### config.mk
export PLATFORM = ihp-sg13g2
export DESIGN_NAME = watch_set_ctrl_flat
export DESIGN_NICKNAME = d
export VERILOG_FILES = /design/src/rtl/watch_set_ctrl_if.sv /design/src/rtl/watch_set_ctrl.sv /design/src/flat_wrapper.sv
export SDC_FILE = /design/constraint.sdc
export NUM_CORES = 1
export LEC_CHECK = 0
export BUFFER_PORTS_ARGS = -buffer_cell sg13g2_buf_2
export CAP_MARGIN = 20
export CELL_PAD_IN_SITES_DETAIL_PLACEMENT = 0
export CELL_PAD_IN_SITES_GLOBAL_PLACEMENT = 1
export CORE_MARGIN = 20
export CORE_UTILIZATION = 42
export DETAILED_ROUTE_END_ITERATION = 16
export GPL_TIMING_DRIVEN = 0
export PLACE_DENSITY = 0.77
export SYNTH_ARGS = -nofsm -noshare
export SYNTH_HDL_FRONTEND = slang
export SYNTH_SLANG_ARGS = --single-unit
### constraint.sdc
create_clock -name clk -period 1.2 [get_ports clk]
set_input_delay 0.24 -clock clk [delete_from_list [all_inputs] [get_ports clk]]
set_output_delay 0.24 -clock clk [all_outputs]
set_load 0.01 [all_outputs]
### src/rtl/watch_set_ctrl_if.sv
//------------------------------------------------------------------------------
// watch_set_ctrl_if
//
// Bundles the button front-end inputs, the live time from the watch counter
// and the controller's outputs (run enable, parallel-load strobe and value,
// mode and blink for the display mux).
//
//   tick_1hz   1 Hz enable pulse                    (master -> slave)
//   btn_mode   mode button pulse                    (master -> slave)
//   btn_inc    increment button pulse               (master -> slave)
//   btn_dec    decrement button pulse               (master -> slave)
//   cur_hour   live hour   0..23                    (master -> slave)
//   cur_min    live minute 0..59                    (master -> slave)
//   cur_sec    live second 0..59                    (master -> slave)
//   run_en     gated 1 Hz enable to the watch       (slave -> master)
//   set_watch  one-cycle load strobe                (slave -> master)
//   bin_watch  {hour[16:12], min[11:6], sec[5:0]}   (slave -> master)
//   mode       0=RUN 1=SET_HOUR 2=SET_MIN 3=SET_SEC (slave -> master)
//   blink      blink phase of the selected field    (slave -> master)
//------------------------------------------------------------------------------
`timescale 1ns/1ps

interface watch_set_ctrl_if;
   logic        tick_1hz;
   logic        btn_mode;
   logic        btn_inc;
   logic        btn_dec;
   logic [4:0]  cur_hour;
   logic [5:0]  cur_min;
   logic [5:0]  cur_sec;
   logic        run_en;
   logic        set_watch;
   logic [16:0] bin_watch;
   logic [1:0]  mode;
   logic        blink;

   modport master (
      output tick_1hz, btn_mode, btn_inc, btn_dec, cur_hour, cur_min, cur_sec,
      input  run_en, set_watch, bin_watch, mode, blink
   );

   modport slave (
      input  tick_1hz, btn_mode, btn_inc, btn_dec, cur_hour, cur_min, cur_sec,
      output run_en, set_watch, bin_watch, mode, blink
   );
endinterface

### src/rtl/watch_set_ctrl.sv
//------------------------------------------------------------------------------
// watch_set_ctrl
//
// Time-setting controller for the 24-hour watch counter. A mode press in RUN
// snapshots the live time into shadow registers and walks the edit sequence
// hour -> minute -> second; inc/dec adjust the selected field with wrap-around.
// The mode press in SET_SEC returns to RUN and issues a one-cycle load strobe
// with the shadow value on bin_watch. Editing is abandoned without a load after
// TIMEOUT_S ticks of button inactivity. The 1 Hz enable to the watch is gated
// off while editing and during the load cycle.
//
// Ports:
//   clk   system clock
//   rst   asynchronous, active-low reset
//   bus   watch_set_ctrl_if.slave (buttons, tick, live time in;
//         run_en, set_watch, bin_watch, mode, blink out)
//
// Parameters:
//   TIMEOUT_S  inactivity ticks before an edit is aborted (1..31)
//   TO_W       width of the inactivity counter
//------------------------------------------------------------------------------
`timescale 1ns/1ps

module watch_set_ctrl #(
   parameter int unsigned TIMEOUT_S = 10,
   parameter int unsigned TO_W      = 5
) (
   input  logic               clk,
   input  logic               rst,
   watch_set_ctrl_if.slave    bus
);

   typedef enum logic [1:0] {
      RUN      = 2'd0,
      SET_HOUR = 2'd1,
      SET_MIN  = 2'd2,
      SET_SEC  = 2'd3
   } state_t;

   localparam logic [5:0]      HOUR_MAX = 6'd23;
   localparam logic [5:0]      MS_MAX   = 6'd59;
   localparam logic [TO_W-1:0] TO_LAST  = TO_W'(TIMEOUT_S - 1);

   state_t          state_q, state_d;
   logic [4:0]      hour_q,  hour_d;
   logic [5:0]      min_q,   min_d;
   logic [5:0]      sec_q,   sec_d;
   logic            set_q,   set_d;
   logic            blink_q, blink_d;
   logic [TO_W-1:0] cnt_q,   cnt_d;

   logic            btn_any;
   logic            step_up;
   logic            step_dn;

   // One step up or down with wrap at [0, top]; shared by all three fields.
   function automatic logic [5:0] wrap_step(input logic [5:0] v,
                                            input logic [5:0] top,
                                            input logic       up);
      logic [5:0] r;
      if (up) begin
         r = (v >= top) ? 6'd0 : v + 6'd1;
      end else begin
         r = (v == 6'd0) ? top : v - 6'd1;
      end
      return r;
   endfunction

   assign btn_any = bus.btn_mode | bus.btn_inc | bus.btn_dec;
   assign step_up = bus.btn_inc & ~bus.btn_dec;
   assign step_dn = bus.btn_dec & ~bus.btn_inc;

   //---------------------------------------------------------------------------
   // State and shadow registers
   //---------------------------------------------------------------------------
   always_ff @(posedge clk or negedge rst) begin
      if (!rst) begin
         state_q <= RUN;
         hour_q  <= '0;
         min_q   <= '0;
         sec_q   <= '0;
         set_q   <= 1'b0;
         blink_q <= 1'b0;
         cnt_q   <= '0;
      end else begin
         state_q <= state_d;
         hour_q  <= hour_d;
         min_q   <= min_d;
         sec_q   <= sec_d;
         set_q   <= set_d;
         blink_q <= blink_d;
         cnt_q   <= cnt_d;
      end
   end

   //---------------------------------------------------------------------------
   // Next-state logic
   //---------------------------------------------------------------------------
   always_comb begin
      state_d = state_q;
      hour_d  = hour_q;
      min_d   = min_q;
      sec_d   = sec_q;
      set_d   = 1'b0;
      blink_d = blink_q;
      cnt_d   = cnt_q;

      unique case (state_q)
         RUN: begin
            blink_d = 1'b0;
            cnt_d   = '0;
            if (bus.btn_mode) begin
               // Out-of-range live values are sanitised to 0 on capture.
               hour_d  = (bus.cur_hour > 5'd23) ? 5'd0 : bus.cur_hour;
               min_d   = (bus.cur_min  > MS_MAX) ? 6'd0 : bus.cur_min;
               sec_d   = (bus.cur_sec  > MS_MAX) ? 6'd0 : bus.cur_sec;
               state_d = SET_HOUR;
               blink_d = 1'b1;
            end
         end

         default: begin
            if (bus.btn_mode) begin
               // Mode wins over a simultaneous inc/dec, which is dropped.
               cnt_d = '0;
               unique case (state_q)
                  SET_HOUR: begin
                     state_d = SET_MIN;
                     blink_d = 1'b1;
                  end
                  SET_MIN: begin
                     state_d = SET_SEC;
                     blink_d = 1'b1;
                  end
                  default: begin
                     state_d = RUN;
                     set_d   = 1'b1;
                     blink_d = 1'b0;
                  end
               endcase
            end else if (btn_any) begin
               // inc+dec together leaves the field alone but still counts as activity.
               blink_d = 1'b1;
               cnt_d   = '0;
               if (step_up || step_dn) begin
                  unique case (state_q)
                     SET_HOUR: hour_d = 5'(wrap_step({1'b0, hour_q}, HOUR_MAX, step_up));
                     SET_MIN:  min_d  = wrap_step(min_q, MS_MAX, step_up);
                     default:  sec_d  = wrap_step(sec_q, MS_MAX, step_up);
                  endcase
               end
            end else if (bus.tick_1hz) begin
               if (cnt_q == TO_LAST) begin
                  // Inactivity abort: back to RUN, no load, shadow kept.
                  state_d = RUN;
                  blink_d = 1'b0;
                  cnt_d   = '0;
               end else begin
                  blink_d = ~blink_q;
                  cnt_d   = cnt_q + 1'b1;
               end
            end
         end
      endcase
   end

   //---------------------------------------------------------------------------
   // Outputs
   //---------------------------------------------------------------------------
   // set_q blocks the count in the load cycle so load and count never collide.
   assign bus.run_en    = bus.tick_1hz & (state_q == RUN) & ~set_q;
   assign bus.set_watch = set_q;
   assign bus.bin_watch = {hour_q, min_q, sec_q};
   assign bus.mode      = state_q;
   assign bus.blink     = blink_q;

endmodule

### src/flat_wrapper.sv
// flat-port wrapper written by rule: the top's interface ports become plain ports
module watch_set_ctrl_flat 
#(
   parameter int unsigned TIMEOUT_S = 10,
   parameter int unsigned TO_W      = 5
)
  (clk, rst, bus_tick_1hz, bus_btn_mode, bus_btn_inc, bus_btn_dec, bus_cur_hour, bus_cur_min, bus_cur_sec, bus_run_en, bus_set_watch, bus_bin_watch, bus_mode, bus_blink);
  watch_set_ctrl_if bus_i ();
  input  logic clk;
  input  logic rst;
  input wire logic [$bits(bus_i.tick_1hz)-1:0] bus_tick_1hz;
  input wire logic [$bits(bus_i.btn_mode)-1:0] bus_btn_mode;
  input wire logic [$bits(bus_i.btn_inc)-1:0] bus_btn_inc;
  input wire logic [$bits(bus_i.btn_dec)-1:0] bus_btn_dec;
  input wire logic [$bits(bus_i.cur_hour)-1:0] bus_cur_hour;
  input wire logic [$bits(bus_i.cur_min)-1:0] bus_cur_min;
  input wire logic [$bits(bus_i.cur_sec)-1:0] bus_cur_sec;
  output wire logic [$bits(bus_i.run_en)-1:0] bus_run_en;
  output wire logic [$bits(bus_i.set_watch)-1:0] bus_set_watch;
  output wire logic [$bits(bus_i.bin_watch)-1:0] bus_bin_watch;
  output wire logic [$bits(bus_i.mode)-1:0] bus_mode;
  output wire logic [$bits(bus_i.blink)-1:0] bus_blink;
  assign bus_i.tick_1hz = bus_tick_1hz;
  assign bus_i.btn_mode = bus_btn_mode;
  assign bus_i.btn_inc = bus_btn_inc;
  assign bus_i.btn_dec = bus_btn_dec;
  assign bus_i.cur_hour = bus_cur_hour;
  assign bus_i.cur_min = bus_cur_min;
  assign bus_i.cur_sec = bus_cur_sec;
  assign bus_run_en = bus_i.run_en;
  assign bus_set_watch = bus_i.set_watch;
  assign bus_bin_watch = bus_i.bin_watch;
  assign bus_mode = bus_i.mode;
  assign bus_blink = bus_i.blink;
  watch_set_ctrl #(.TIMEOUT_S(TIMEOUT_S), .TO_W(TO_W)) u_core (.clk(clk), .rst(rst), .bus(bus_i));
endmodule
# Yosys cells after proc, flatten, opt, wreduce, memory -nomap -nowiden
# Index checks and enable logic that the tools add are counted.
# word_totals
regBits	26
# op_classes
addsub	7
magnitude_cmp	6
eq_ne	7
muxes	52
n_bitwise	10
reduce_logical	17
# ops
cell	count
$mux W6	20
$mux W5	15
$reduce_and A5 Y1	3
$add A6 B1 Y6 const B	2
$ge A6 B6 Y1 const B	2
$gt A6 B6 Y1 const B	2
$logic_not A6 Y1	2
$mux W2	6
$reduce_bool A2 Y1	6
$sub A6 B1 Y6 const B	2
$add A5 B1 Y5 const B	2
$mux W1	10
$eq A5 B4 Y1 const B	1
$ge A5 B5 Y1 const B	1
$gt A5 B5 Y1 const B	1
$logic_not A5 Y1	1
$sub A5 B1 Y5 const B	1
$and A1 B1 Y1	4
$ne A2 B1 Y1 const B	2
$ne A2 B2 Y1 const B	2
$not A1 Y1	4
$pmux W2 S2	1
$reduce_and A4 Y1	1
$reduce_bool A4 Y1	1
6 further kinds	7

# Longest topological paths before layout
# Gate-level depths: netlist of the first run.
# logic_depth
depth_word	8
mapped_depth	7

# Least setup slack after synthesis of the first run
# OpenSTA, ideal clock, no wires.
# synth_path
path_kind	input to register
from	input bus_btn_mode
to	register u_core.min_q[4]
setup_ns	0.131
arrival_ns	0.890
required_ns	1.069
slack_ns	0.179
stages	7
n_path_buf	2
cell_sequence	buf_4 nor2_1 nand3_1 nand2_2 buf_8 mux2_1 o21ai_1
# synth_between
elab_chain_cells	4
elab_cells_between_ends	8
cone_classes	2 x eq/ne; 2 x bitwise; 4 x reduce/logical
# synth_lines
element	line_no	source
start: declaration	flat_wrapper.sv:12	input wire logic [$bits(bus_i.btn_mode)-1:0] bus_btn_mode;
$or A1 B1 Y1 (2 in series)	watch_set_ctrl.sv:69	assign btn_any = bus.btn_mode | bus.btn_inc | bus.btn_dec;
$reduce_bool A2 Y1 (no source line)	--	
$reduce_and A5 Y1 (no source line) *	--	
end signal: assignment	watch_set_ctrl.sv:88	min_q <= min_d;
end: declaration	watch_set_ctrl.sv:46	logic [5:0] min_q, min_d;
# Mark *: on every way between the ends. The rest lies on a longest branch, timed or not.
# A chain may end at the register's enable or synchronous reset.

# Final worst setup path of the first run
# layout_path
from	input bus_btn_dec
to	register u_core.min_q[4]
# layout_between
elab_chain_cells	8
elab_cells_between_ends	14
cone_classes	6 x mux; 4 x bitwise; 4 x reduce/logical
# layout_lines
element	line_no	source
start: declaration	flat_wrapper.sv:14	input wire logic [$bits(bus_i.btn_dec)-1:0] bus_btn_dec;
$not A1 Y1	watch_set_ctrl.sv:70	assign step_up = bus.btn_inc & ~bus.btn_dec;
$and A1 B1 Y1	watch_set_ctrl.sv:70	
$mux W6	watch_set_ctrl.sv:61	if (up) begin
$mux W6	watch_set_ctrl.sv:146	unique case (state_q)
$mux W6	watch_set_ctrl.sv:145	if (step_up || step_dn) begin
$mux W6	watch_set_ctrl.sv:141	end else if (btn_any) begin
$mux W6	watch_set_ctrl.sv:123	if (bus.btn_mode) begin
$mux W6	watch_set_ctrl.sv:108	unique case (state_q)
# Parallel ways exist; a longest one is shown, timed or not. The select of a mux whose other input is x is not followed.

==> metrics.csv, run 1 <==
metric,value,unit
dp_cells,359,
gr-usage-all-layers,0.07100,
cts_buffers,5,
antenna_found_initial,0,
min_path_type,input port to flop,
cap_violations,0,
hpwlAfterDp,7315,µm
ant_nets,0,
ctsHoldBuffers,0,
routed-wl-metal3,4337,µm
period_needed,1159,ps
grt-ovfl-total,0,
vias,2371,
netlist.area_leader.share,0.3351,
drt_pass1_iterations,4,
cts-root-buf,buf_4,
port_buffers,43,
ios,45,
yosysMostFrequentCell,nand3_1,
synth_common_cells,"28 x nand3_1, 26 x dfrbpq_1, 24 x a21oi_1, 24 x nand2_1, 24 x o21ai_1",
cts_max_level,2,
yosysTopAreaCell,dfrbpq_1,
total_power,4.195,mW
die_area,18260,µm²
grt_max_degree,9,
timing.final.max_slew_violations,0,
cts.sinks,26,
grt_pass1_vias,2332,
critPathArrivalTime,1230,ps
final-setup-viol-count,0,
metal4_length,321,µm
die_h,135.1,µm
synth_area,3801,µm²
fin_nets,397,
grt_first_pass_wirelength,14550,µm
rows,24,
worstSetupPathType,input port to flop,
drc_errors,0,
synth.avg_cell_area,13.15,µm²
final_cell_count_no_fill,374,
diodes,0,
cts_tree,done,
worst_clock_skew,11.30,ps
end_kind,flop,
first_iter_violations,181,
gp_congestion,0.4902,
drv_fanout,0,
synth-seq-area-share,0.3351,
design.core.area,8578,µm²
synth-warning-count,1,
tightest_slew,289.3,ps
synth.distinct_cells,33,
synth_top_cells_by_area,"dfrbpq_1 34%, nand3_1 6.7%, a21oi_1 5.7%",
insertion_delay,210,ps
start_util,0.4431,
die_w,135.1,µm
vias_per_cell,6.340,
wl_per_cell,25.36,µm
drive_gt1_frac,0.2487,
cp.required,1270,ps
dominantRegCellSynth,dfrbpq_1,
status,finished clean,
hold_slack,235.2,ps
hold_viol_final,0,
finalWirelength,9486,µm
max-vdd-ir-drop,20840,µV
synth_fp_nets,312,
cp-start-kind,input port,
synth_cells,289,
relSlewSlack,0.8846,
syn_to_final_growth,22.96,%
crit_path_max_fanout,8,
ys_ff_latch,26,
fillerInstances,531,
clockBufferDepth,2,
multiInputGateArea,2281,µm²
tap-cell-count,0,
period_share,0.9657,
fmax,862.9,MHz
regArea,1276,µm²
leakagePower,261.1,nW
clk_pin_slew,50,ps
wl_metal2,4827,µm
power_density,897.6,nW/µm²
[critical path: stages]
cell      delay, ps
buf_2            80
nand2b_1         70
buf_2            80
buf_2           140
buf_2           120
buf_2           150
nand3b_1        100
a21oi_1          80
a21oi_1          50
o21ai_1         110
[state kept, by name, summed over array words and instances (netlist names)]
| signal | count |
|---|---|
| u_core.min_q | 6 |
| u_core.sec_q | 6 |
| u_core.cnt_q | 5 |
| u_core.hour_q | 5 |
| u_core.bus.mode | 2 |
| u_core.bus.blink | 1 |
| u_core.bus.set_watch | 1 |
[cell usage in the layout, fill, tap and decap left out, types with 3 or more instances in the layout]
master	n
a21o_1	3
a21oi_1	22
a21oi_2	3
a221oi_1	7
a22oi_1	11
and2_1	10
and3_1	3
buf_1	26
buf_2	60
buf_4	12
buf_8	5
dfrbpq_1	25
inv_1	17
nand2_1	23
nand2b_1	10
nand3_1	28
nand4_1	17
nor2_1	18
nor3_1	13
nor3_2	3
nor4_1	3
nor4_2	3
o21ai_1	24
or2_1	3
or3_1	4
xnor2_1	3
xor2_1	4
[layer usage]
layer | track usage | vias to the layer above | part of all wire
Metal1 | - | 1240 | -
Metal2 | 0.1737 | 1068 | 0.51
Metal3 | 0.1166 | 63 | 0.46
Metal4 | 0.0005247 | 0 | 0.034
Metal5 | 0 | - | 0
[kinds of logic (layout without fill, tap and decap cells)]
| group | count (synthesis) | after routing | synth area share |
|---|---|---|---|
| and+or+nand+nor | 150 | 150 | 0.3661 |
| AOI/OAI and AO/OA | 70 | 70 | 0.1865 |
| buffers and inverters | 35 | 120 | 0.08068 |
| DFF | 26 | 26 | 0.3351 |
| xor gates and xnor gates | 7 | 7 | 0.02673 |
| muxes | 1 | 1 | 0.004774 |
[power breakdown]
part           internal (mW)  total [mW]  switching [mW]
Sequential              1.57        1.74           0.167
Combinational          0.902        2.08            1.18
Clock                  0.160       0.374           0.213
Total                   2.63        4.20            1.56
[through the flow]
| step | utilization | setup WS (ps) | setup TNS [ps] | area (µm²) |
|---|---|---|---|---|
| after floorplan | - | 179.5 | 0 | 3801 |
| after global placement | 0.4886 | -101.6 | -316.3 | 4191 |
| after detailed placement | 0.5114 | -420.3 | -5375 | 4387 |
| after CTS | 0.5313 | 0.4788 | 0 | 4558 |
| after global routing | 0.5448 | -30.46 | -40.11 | 4674 |
| final | 0.5448 | 41.13 | 0 | 4674 |
[final timing paths]
check / start / end / slack [ps] / cells after the start
setup / recovery: bus_btn_dec / u_core.min_q[4] / 40 / 10
hold / removal: bus_cur_sec[2] / u_core.sec_q[2] / 240 / 3
setup reg to reg: u_core.min_q[1] / u_core.min_q[4] / 60 / 8
hold reg to reg: u_core.cnt_q[3] / u_core.cnt_q[3] / 340 / 2
max in group asynchronous: rst / u_core.cnt_q[1] / 190 / 4
min in group asynchronous: rst / u_core.sec_q[5] / 420 / 2
[what timing repair did]
action | CTS | global route
setup endpoints to repair | 19 | 18
pin swaps | 4 | 6
gates resized for setup | 15 | 19
setup buffers | 6 | 3
[final cells by class]
| class | count | area share |
|---|---|---|
| Timing Repair Buffer | 79 | 0.1572 |
| Clock buffer | 5 | 0.01553 |
| Clock inverter | 2 | 0.002329 |
| Inverter | 15 | 0.01747 |
| Buffer | 19 | 0.04658 |
| Sequential cell | 26 | 0.2729 |
| Multi-Input combinational cell | 228 | 0.4880 |
Note: power is estimated with default switching activity, not from simulation.
==> inputs of run 2 (changes only) <==
--- a/constraint.sdc
+++ b/constraint.sdc
@@ -3,2 +3,2 @@
 set_output_delay 0.24 -clock clk [all_outputs]
-set_load 0.01 [all_outputs]
+set_load 0.1 [all_outputs]
==> run 2 against run 1 <==
  * Die area did not move
  * Non-clock buffer count did not move
  * Critical path depth fell by 1
  * Power rose by 25%
  * Sequential power rose by 3%
  * Sequential share of layout area rose by 0.23 points
  * Register-to-register slack barely moved
  * Count of clock-buffer cells in the layout rose by 1
  * Worst hold slack improved by 5.0 ps
  * Maximum frequency fell by 0.12%
  * Routed wire length rose by 1.5%
  * Critical path type unchanged
  * Highest routed layer unchanged
==> metrics.csv, run 2 (synthesis results as in run 1) <==
metric,value,unit,change
tightest_slew,296.8,ps,was 289.3 ps
timing.final.max_slew_violations,0,,unchanged
design.core.area,8578,µm²,unchanged
cts-root-buf,buf_4,,unchanged
grt.busiest_layer,Metal2,,unchanged
clockBufferDepth,2,,unchanged
final-setup-viol-count,0,,unchanged
first_iter_violations,140,,was 181
tap-cell-count,0,,unchanged
hold_slack,240.2,ps,was 235.2 ps
utilization,0.5503,,was 0.5448
gr-usage-all-layers,0.07276,,was 0.07100
critPathArrivalTime,1230,ps,about the same
rows,24,,unchanged
power_density,1114,nW/µm²,was 897.6 nW/µm²
gp_congestion,0.5036,,was 0.4902
hpwlAfterDp,7353,µm,was 7315 µm
grt_util_metal4,0,,was 0.0005247
worst_clock_skew,9.509,ps,was 11.30 ps
port_buffers,43,,unchanged
cts_tree,done,,unchanged
ant_nets,0,,unchanged
fmax,861.9,MHz,was 862.9 MHz
status,finished clean,,unchanged
syn_to_final_growth,24.20,%,was 22.96%
relSlewSlack,0.8816,,was 0.8846
grt_pass1_vias,2369,,was 2332
min_path_type,input port to flop,,unchanged
vias,2379,,was 2371
drc_errors,0,,unchanged
cp.required,1270,ps,about the same
period_share,0.9669,,was 0.9657
final_cell_mix,"62 x buf_2, 28 x nand3_1, 27 x buf_1",,"was 60 x buf_2, 28 x nand3_1, 26 x buf_1"
largest_registers,"u_core.min_q: 6 flops, u_core.sec_q: 6 flops",,unchanged
period_needed,1160,ps,was 1159 ps
metal4_length,273,µm,was 321 µm
insertion_delay,200,ps,was 210 ps
die_area,18260,µm²,unchanged
cts_buffers,5,,unchanged
die_w,135.1,µm,unchanged
die_h,135.1,µm,unchanged
drt_pass1_iterations,4,,unchanged
fin_nets,397,,unchanged
dp_cells,359,,unchanged
cts_max_level,2,,unchanged
ctsHoldBuffers,0,,unchanged
finalWirelength,9628,µm,was 9486 µm
cap_violations,0,,unchanged
max-vdd-ir-drop,8705,µV,was 20840 µV
grt_max_degree,9,,unchanged
wl_per_cell,25.67,µm,was 25.36 µm
vias_per_cell,6.344,,was 6.340
grt_use_metal3,0.1089,,was 0.1166
cp-start-kind,input port,,unchanged
fillerInstances,525,,was 531
final_cell_count_no_fill,375,,was 374
ios,45,,unchanged
hold_viol_final,0,,unchanged
wl_metal2,5277,µm,was 4827 µm
tns,0,ps,unchanged
end_kind,flop,,unchanged
routed-wl-metal3,4077,µm,was 4337 µm
drive_gt1_frac,0.2800,,was 0.2487
grt.metal2_usage,0.1925,,was 0.1737
start_util,0.4431,,unchanged
grt-ovfl-total,0,,unchanged
cts.sinks,26,,unchanged
worstSetupPathType,input port to flop,,unchanged
antenna_found_initial,0,,unchanged
drv_fanout,0,,unchanged
layout_commonest_cell,buf_2,,unchanged
grt_first_pass_wirelength,15030,µm,was 14550 µm
diodes,0,,unchanged
clk_pin_slew,60,ps,was 50 ps
leakagePower,263.0,nW,was 261.1 nW
crit_path_max_fanout,8,,unchanged
run 2: per-stage QoR:
step	worst slack, ps	power, mW	cell area (µm²)
after floorplan	-175.1	4.034	3859
after global placement	-69.52	4.629	4249
after detailed placement	-392.3	4.754	4445
after CTS	0.3841	5.202	4641
after global routing	-4.163	5.533	4721
final	39.73	5.257	4721
run 2: power breakdown:
part	internal (mW)	switching [mW]
Sequential	1.61	0.178
Clock	0.169	0.210
Combinational	0.949	2.14
run 2: critical path: stages:
cell and delay (ps):
buf_2 80, nand2b_1 80, buf_2 80, buf_2 130, buf_2 110, buf_2 130
nor4_1 220, o21ai_1 100, o21ai_1 50
run 2: layer usage:
layer   vias to the layer above  share of wire
Metal5                        -              0
Metal4                        0          0.028
Metal3                       49           0.42
Metal2                     1089           0.55
Metal1                     1241              -
run 2: cell type report:
cell class	instances	area, µm²	share of cell area
multi-input combinational	228	2268	0.4804
sequential	26	1299	0.2752
timing repair buffer	79	754.8	0.1599
buffer	19	226.8	0.04804
inverter	15	81.65	0.01729
clock buffer	6	79.83	0.01691
clock inverter	2	10.89	0.002306
run 2: repair_timing:
action	CTS	global route
setup buffers	8	1
pin swaps	5	3
setup endpoints to repair	18	16
resized for setup	14	17
run 2: path summary, 6_finish.rpt:
check                           depth (start not counted)          endpoint            start  slack [ps]
worst max-delay path                                    9  u_core.hour_q[1]      bus_btn_dec          40
worst min-delay path                                    3   u_core.sec_q[5]   bus_cur_sec[5]         240
worst max register to register                          7   u_core.sec_q[4]  u_core.sec_q[2]          60
worst min register to register                          2   u_core.cnt_q[3]  u_core.cnt_q[3]         340
max in group asynchronous                               4   u_core.cnt_q[1]              rst         180
min in group asynchronous                               2   u_core.min_q[4]              rst         440
==> inputs of run 3 (changes only) <==
Settings changed: PLACE_DENSITY 0.77 to unset, PLACE_DENSITY_LB_ADDON set to 0.1.
==> run 3 against run 2 <==
  * Largest cell class unchanged
  * Die area did not move
  * Power fell by 0.86%
  * Critical endpoint is now bus_run_en
  * Largest power group unchanged
  * Global-route usage fell by 0.11 points
  * Worst hold slack got worse by 9.3 ps
  * Sequential share of layout area rose by 0.15 points
  * Maximum frequency rose by 0.23%
  * Clock skew rose by 2.6 ps
  * Non-clock buffer count fell by 3
  * Combinational power fell by 2%
  * Routed wire length fell by 2.4%
  * Count of clock-buffer cells in the layout did not move
  * Critical path depth fell by 4
==> metrics.csv, run 3 (synthesis results as in run 1) <==
metric,value,unit,change
hpwlAfterDp,7299,µm,was 7353 µm
crit_chain,buf_16 > or2_1 > buf_8 > nor3_2 > buf_8,,was buf_2 > nand2b_1 > buf_2 > buf_2 > buf_2 > buf_2 > nor4_1 > o21ai_1 > o21ai_1
tap-cell-count,0,,unchanged
drv_fanout,0,,unchanged
cp.required,960,ps,was 1270 ps
finalWirelength,9393,µm,was 9628 µm
cts_max_level,2,,unchanged
fmax,863.8,MHz,was 861.9 MHz
rr_endpoint,u_core.min_q[2],,was u_core.sec_q[4]
cp-start-kind,flop,,was input port
min_path_type,input port to flop,,unchanged
r2r_slack,70,ps,was 60 ps
holdCritStartpoint,bus_cur_sec[5],,unchanged
period_share,0.9647,,was 0.9669
largest_registers,"u_core.min_q: 6 flops, u_core.sec_q: 6 flops",,unchanged
cap_violations,0,,unchanged
grt_pass1_vias,2385,,was 2369
die_h,135.1,µm,unchanged
ios,45,,unchanged
cts.sinks,26,,unchanged
hold_viol_final,0,,unchanged
vias,2432,,was 2379
drc_errors,0,,unchanged
power_density,1110,nW/µm²,was 1114 nW/µm²
grt-ovfl-total,0,,unchanged
first_iter_violations,150,,was 140
wl_per_cell,25.25,µm,was 25.67 µm
cts_tree,done,,unchanged
die_w,135.1,µm,unchanged
diodes,0,,unchanged
whs_path_depth,3,,unchanged
slowest_stage,dfrbpq_2,,was nor4_1
metal4_length,533,µm,was 273 µm
rows,24,,unchanged
worstSetupPathType,flop to output pin,,was input port to flop
holdPathEnd,u_core.sec_q[5],,unchanged
cp_common_cell,buf_8,,was buf_2
fin_nets,394,,was 397
slowest_delay,220,ps,about the same
gr-usage-all-layers,0.07168,,was 0.07276
wl_metal2,4296,µm,was 5277 µm
dp_cells,359,,unchanged
drive_gt1_frac,0.2769,,was 0.2800
crit_path_max_fanout,8,,unchanged
critPathArrivalTime,920,ps,was 1230 ps
relSlewSlack,0.8815,,was 0.8816
tightest_slew,297.2,ps,was 296.8 ps
max-vdd-ir-drop,11450,µV,was 8705 µV
final-setup-viol-count,0,,unchanged
start_util,0.4431,,unchanged
ant_nets,0,,unchanged
antenna_found_initial,0,,unchanged
post-place-ws,-437.2,ps,was -392.3 ps
status,finished clean,,unchanged
ctsHoldBuffers,0,,unchanged
design.core.area,8578,µm²,unchanged
cts-root-buf,buf_4,,unchanged
leakagePower,264.4,nW,was 263.0 nW
drt_pass1_iterations,4,,unchanged
rr_worst_depth,6,,was 7
final_cell_mix,"61 x buf_2, 28 x nand3_1, 25 x buf_1",,"was 62 x buf_2, 28 x nand3_1, 27 x buf_1"
hold_slack,230.9,ps,was 240.2 ps
layout_commonest_cell,buf_2,,unchanged
die_area,18260,µm²,unchanged
end_kind,output pin,,was flop
routed-wl-metal3,4547,µm,was 4077 µm
cts_buffers,5,,unchanged
timing.final.max_slew_violations,0,,unchanged
clockBufferDepth,2,,unchanged
r2r-start,u_core.min_q[2],,was u_core.sec_q[2]
rsz0062_at_grt,true,,
syn_to_final_growth,23.53,%,was 24.20%
insertion_delay,210,ps,was 200 ps
worst_clock_skew,12.07,ps,was 9.509 ps
grt_max_degree,9,,unchanged
vias_per_cell,6.538,,was 6.344
clk_pin_slew,60,ps,about the same
startpoint,u_core.bus.mode[1],,was bus_btn_dec
final_cell_count_no_fill,372,,was 375
period_needed,1158,ps,was 1160 ps
grt_first_pass_wirelength,14710,µm,was 15030 µm
setup_ws,42.34,ps,was 39.73 ps
port_buffers,43,,unchanged
gp_congestion,0.5437,,was 0.5036
-- run 3: cell count changes in the layout (fill, tap and decap cells not counted) --
cell	before	now
buf_8	6	7
nor4_2	2	1
buf_1	27	25
nor4_1	4	5
buf_2	62	61
buf_4	8	7
-- run 3: routing by layer --
layer | share of wire | GRT usage | up-vias
Metal2 | 0.46 | 0.1695 | 1109
Metal4 | 0.057 | 0 | 2
Metal3 | 0.48 | 0.1226 | 87
Metal5 | 0.0016 | 0 | -
Metal1 | - | - | 1234
-- run 3: report_power, final --
group	internal [mW]	switching, mW	total (mW)
Sequential	1.61	0.174	1.78
Clock	0.169	0.216	0.385
Combinational	0.935	2.11	3.04
Total	2.71	2.50	5.21
-- run 3: through the flow --
stage                     instance area [µm²]  power (mW)  setup TNS (ps)    util
after floorplan                          3859       4.034          -175.1       -
after global placement                   4249       4.614          -180.0  0.4953
after detailed placement                 4445       4.735           -4888  0.5182
after CTS                                4643       5.193               0  0.5412
after global routing                     4696       5.506          -4.464  0.5474
final                                    4696       5.212               0  0.5474
-- run 3: worst max path at each step --
stage / end / cells past startpoint
floorplan: bus_run_en / 4
global placement: u_core.min_q[4] / 7
detailed placement: u_core.min_q[2] / 10
CTS: u_core.min_q[2] / 10
global route: u_core.min_q[4] / 7
finish: bus_run_en / 5
-- run 3: timing repair --
item                                    in CTS  in global routing
endpoints found under the setup margin      16                 13
setup buffers                                5                  1
gates resized for setup                     19                 11
pin swaps                                    7                  5
-- run 3: critical path: cells and delay by family, from the launching register on --
kind,cells,cell delay (ps)
buf+inv,3,300
simple gates,2,210
flops,1,220
-- run 3: layout make-up --
class	count	area [µm²]
clock buffers	6	79.83
repair buffers	76	740.3
inverters	15	81.65
flip-flops and latches	26	1299
fillers	521	3883
clock inverters	2	10.89
plain buffers	19	226.8
multi-input cells	228	2257
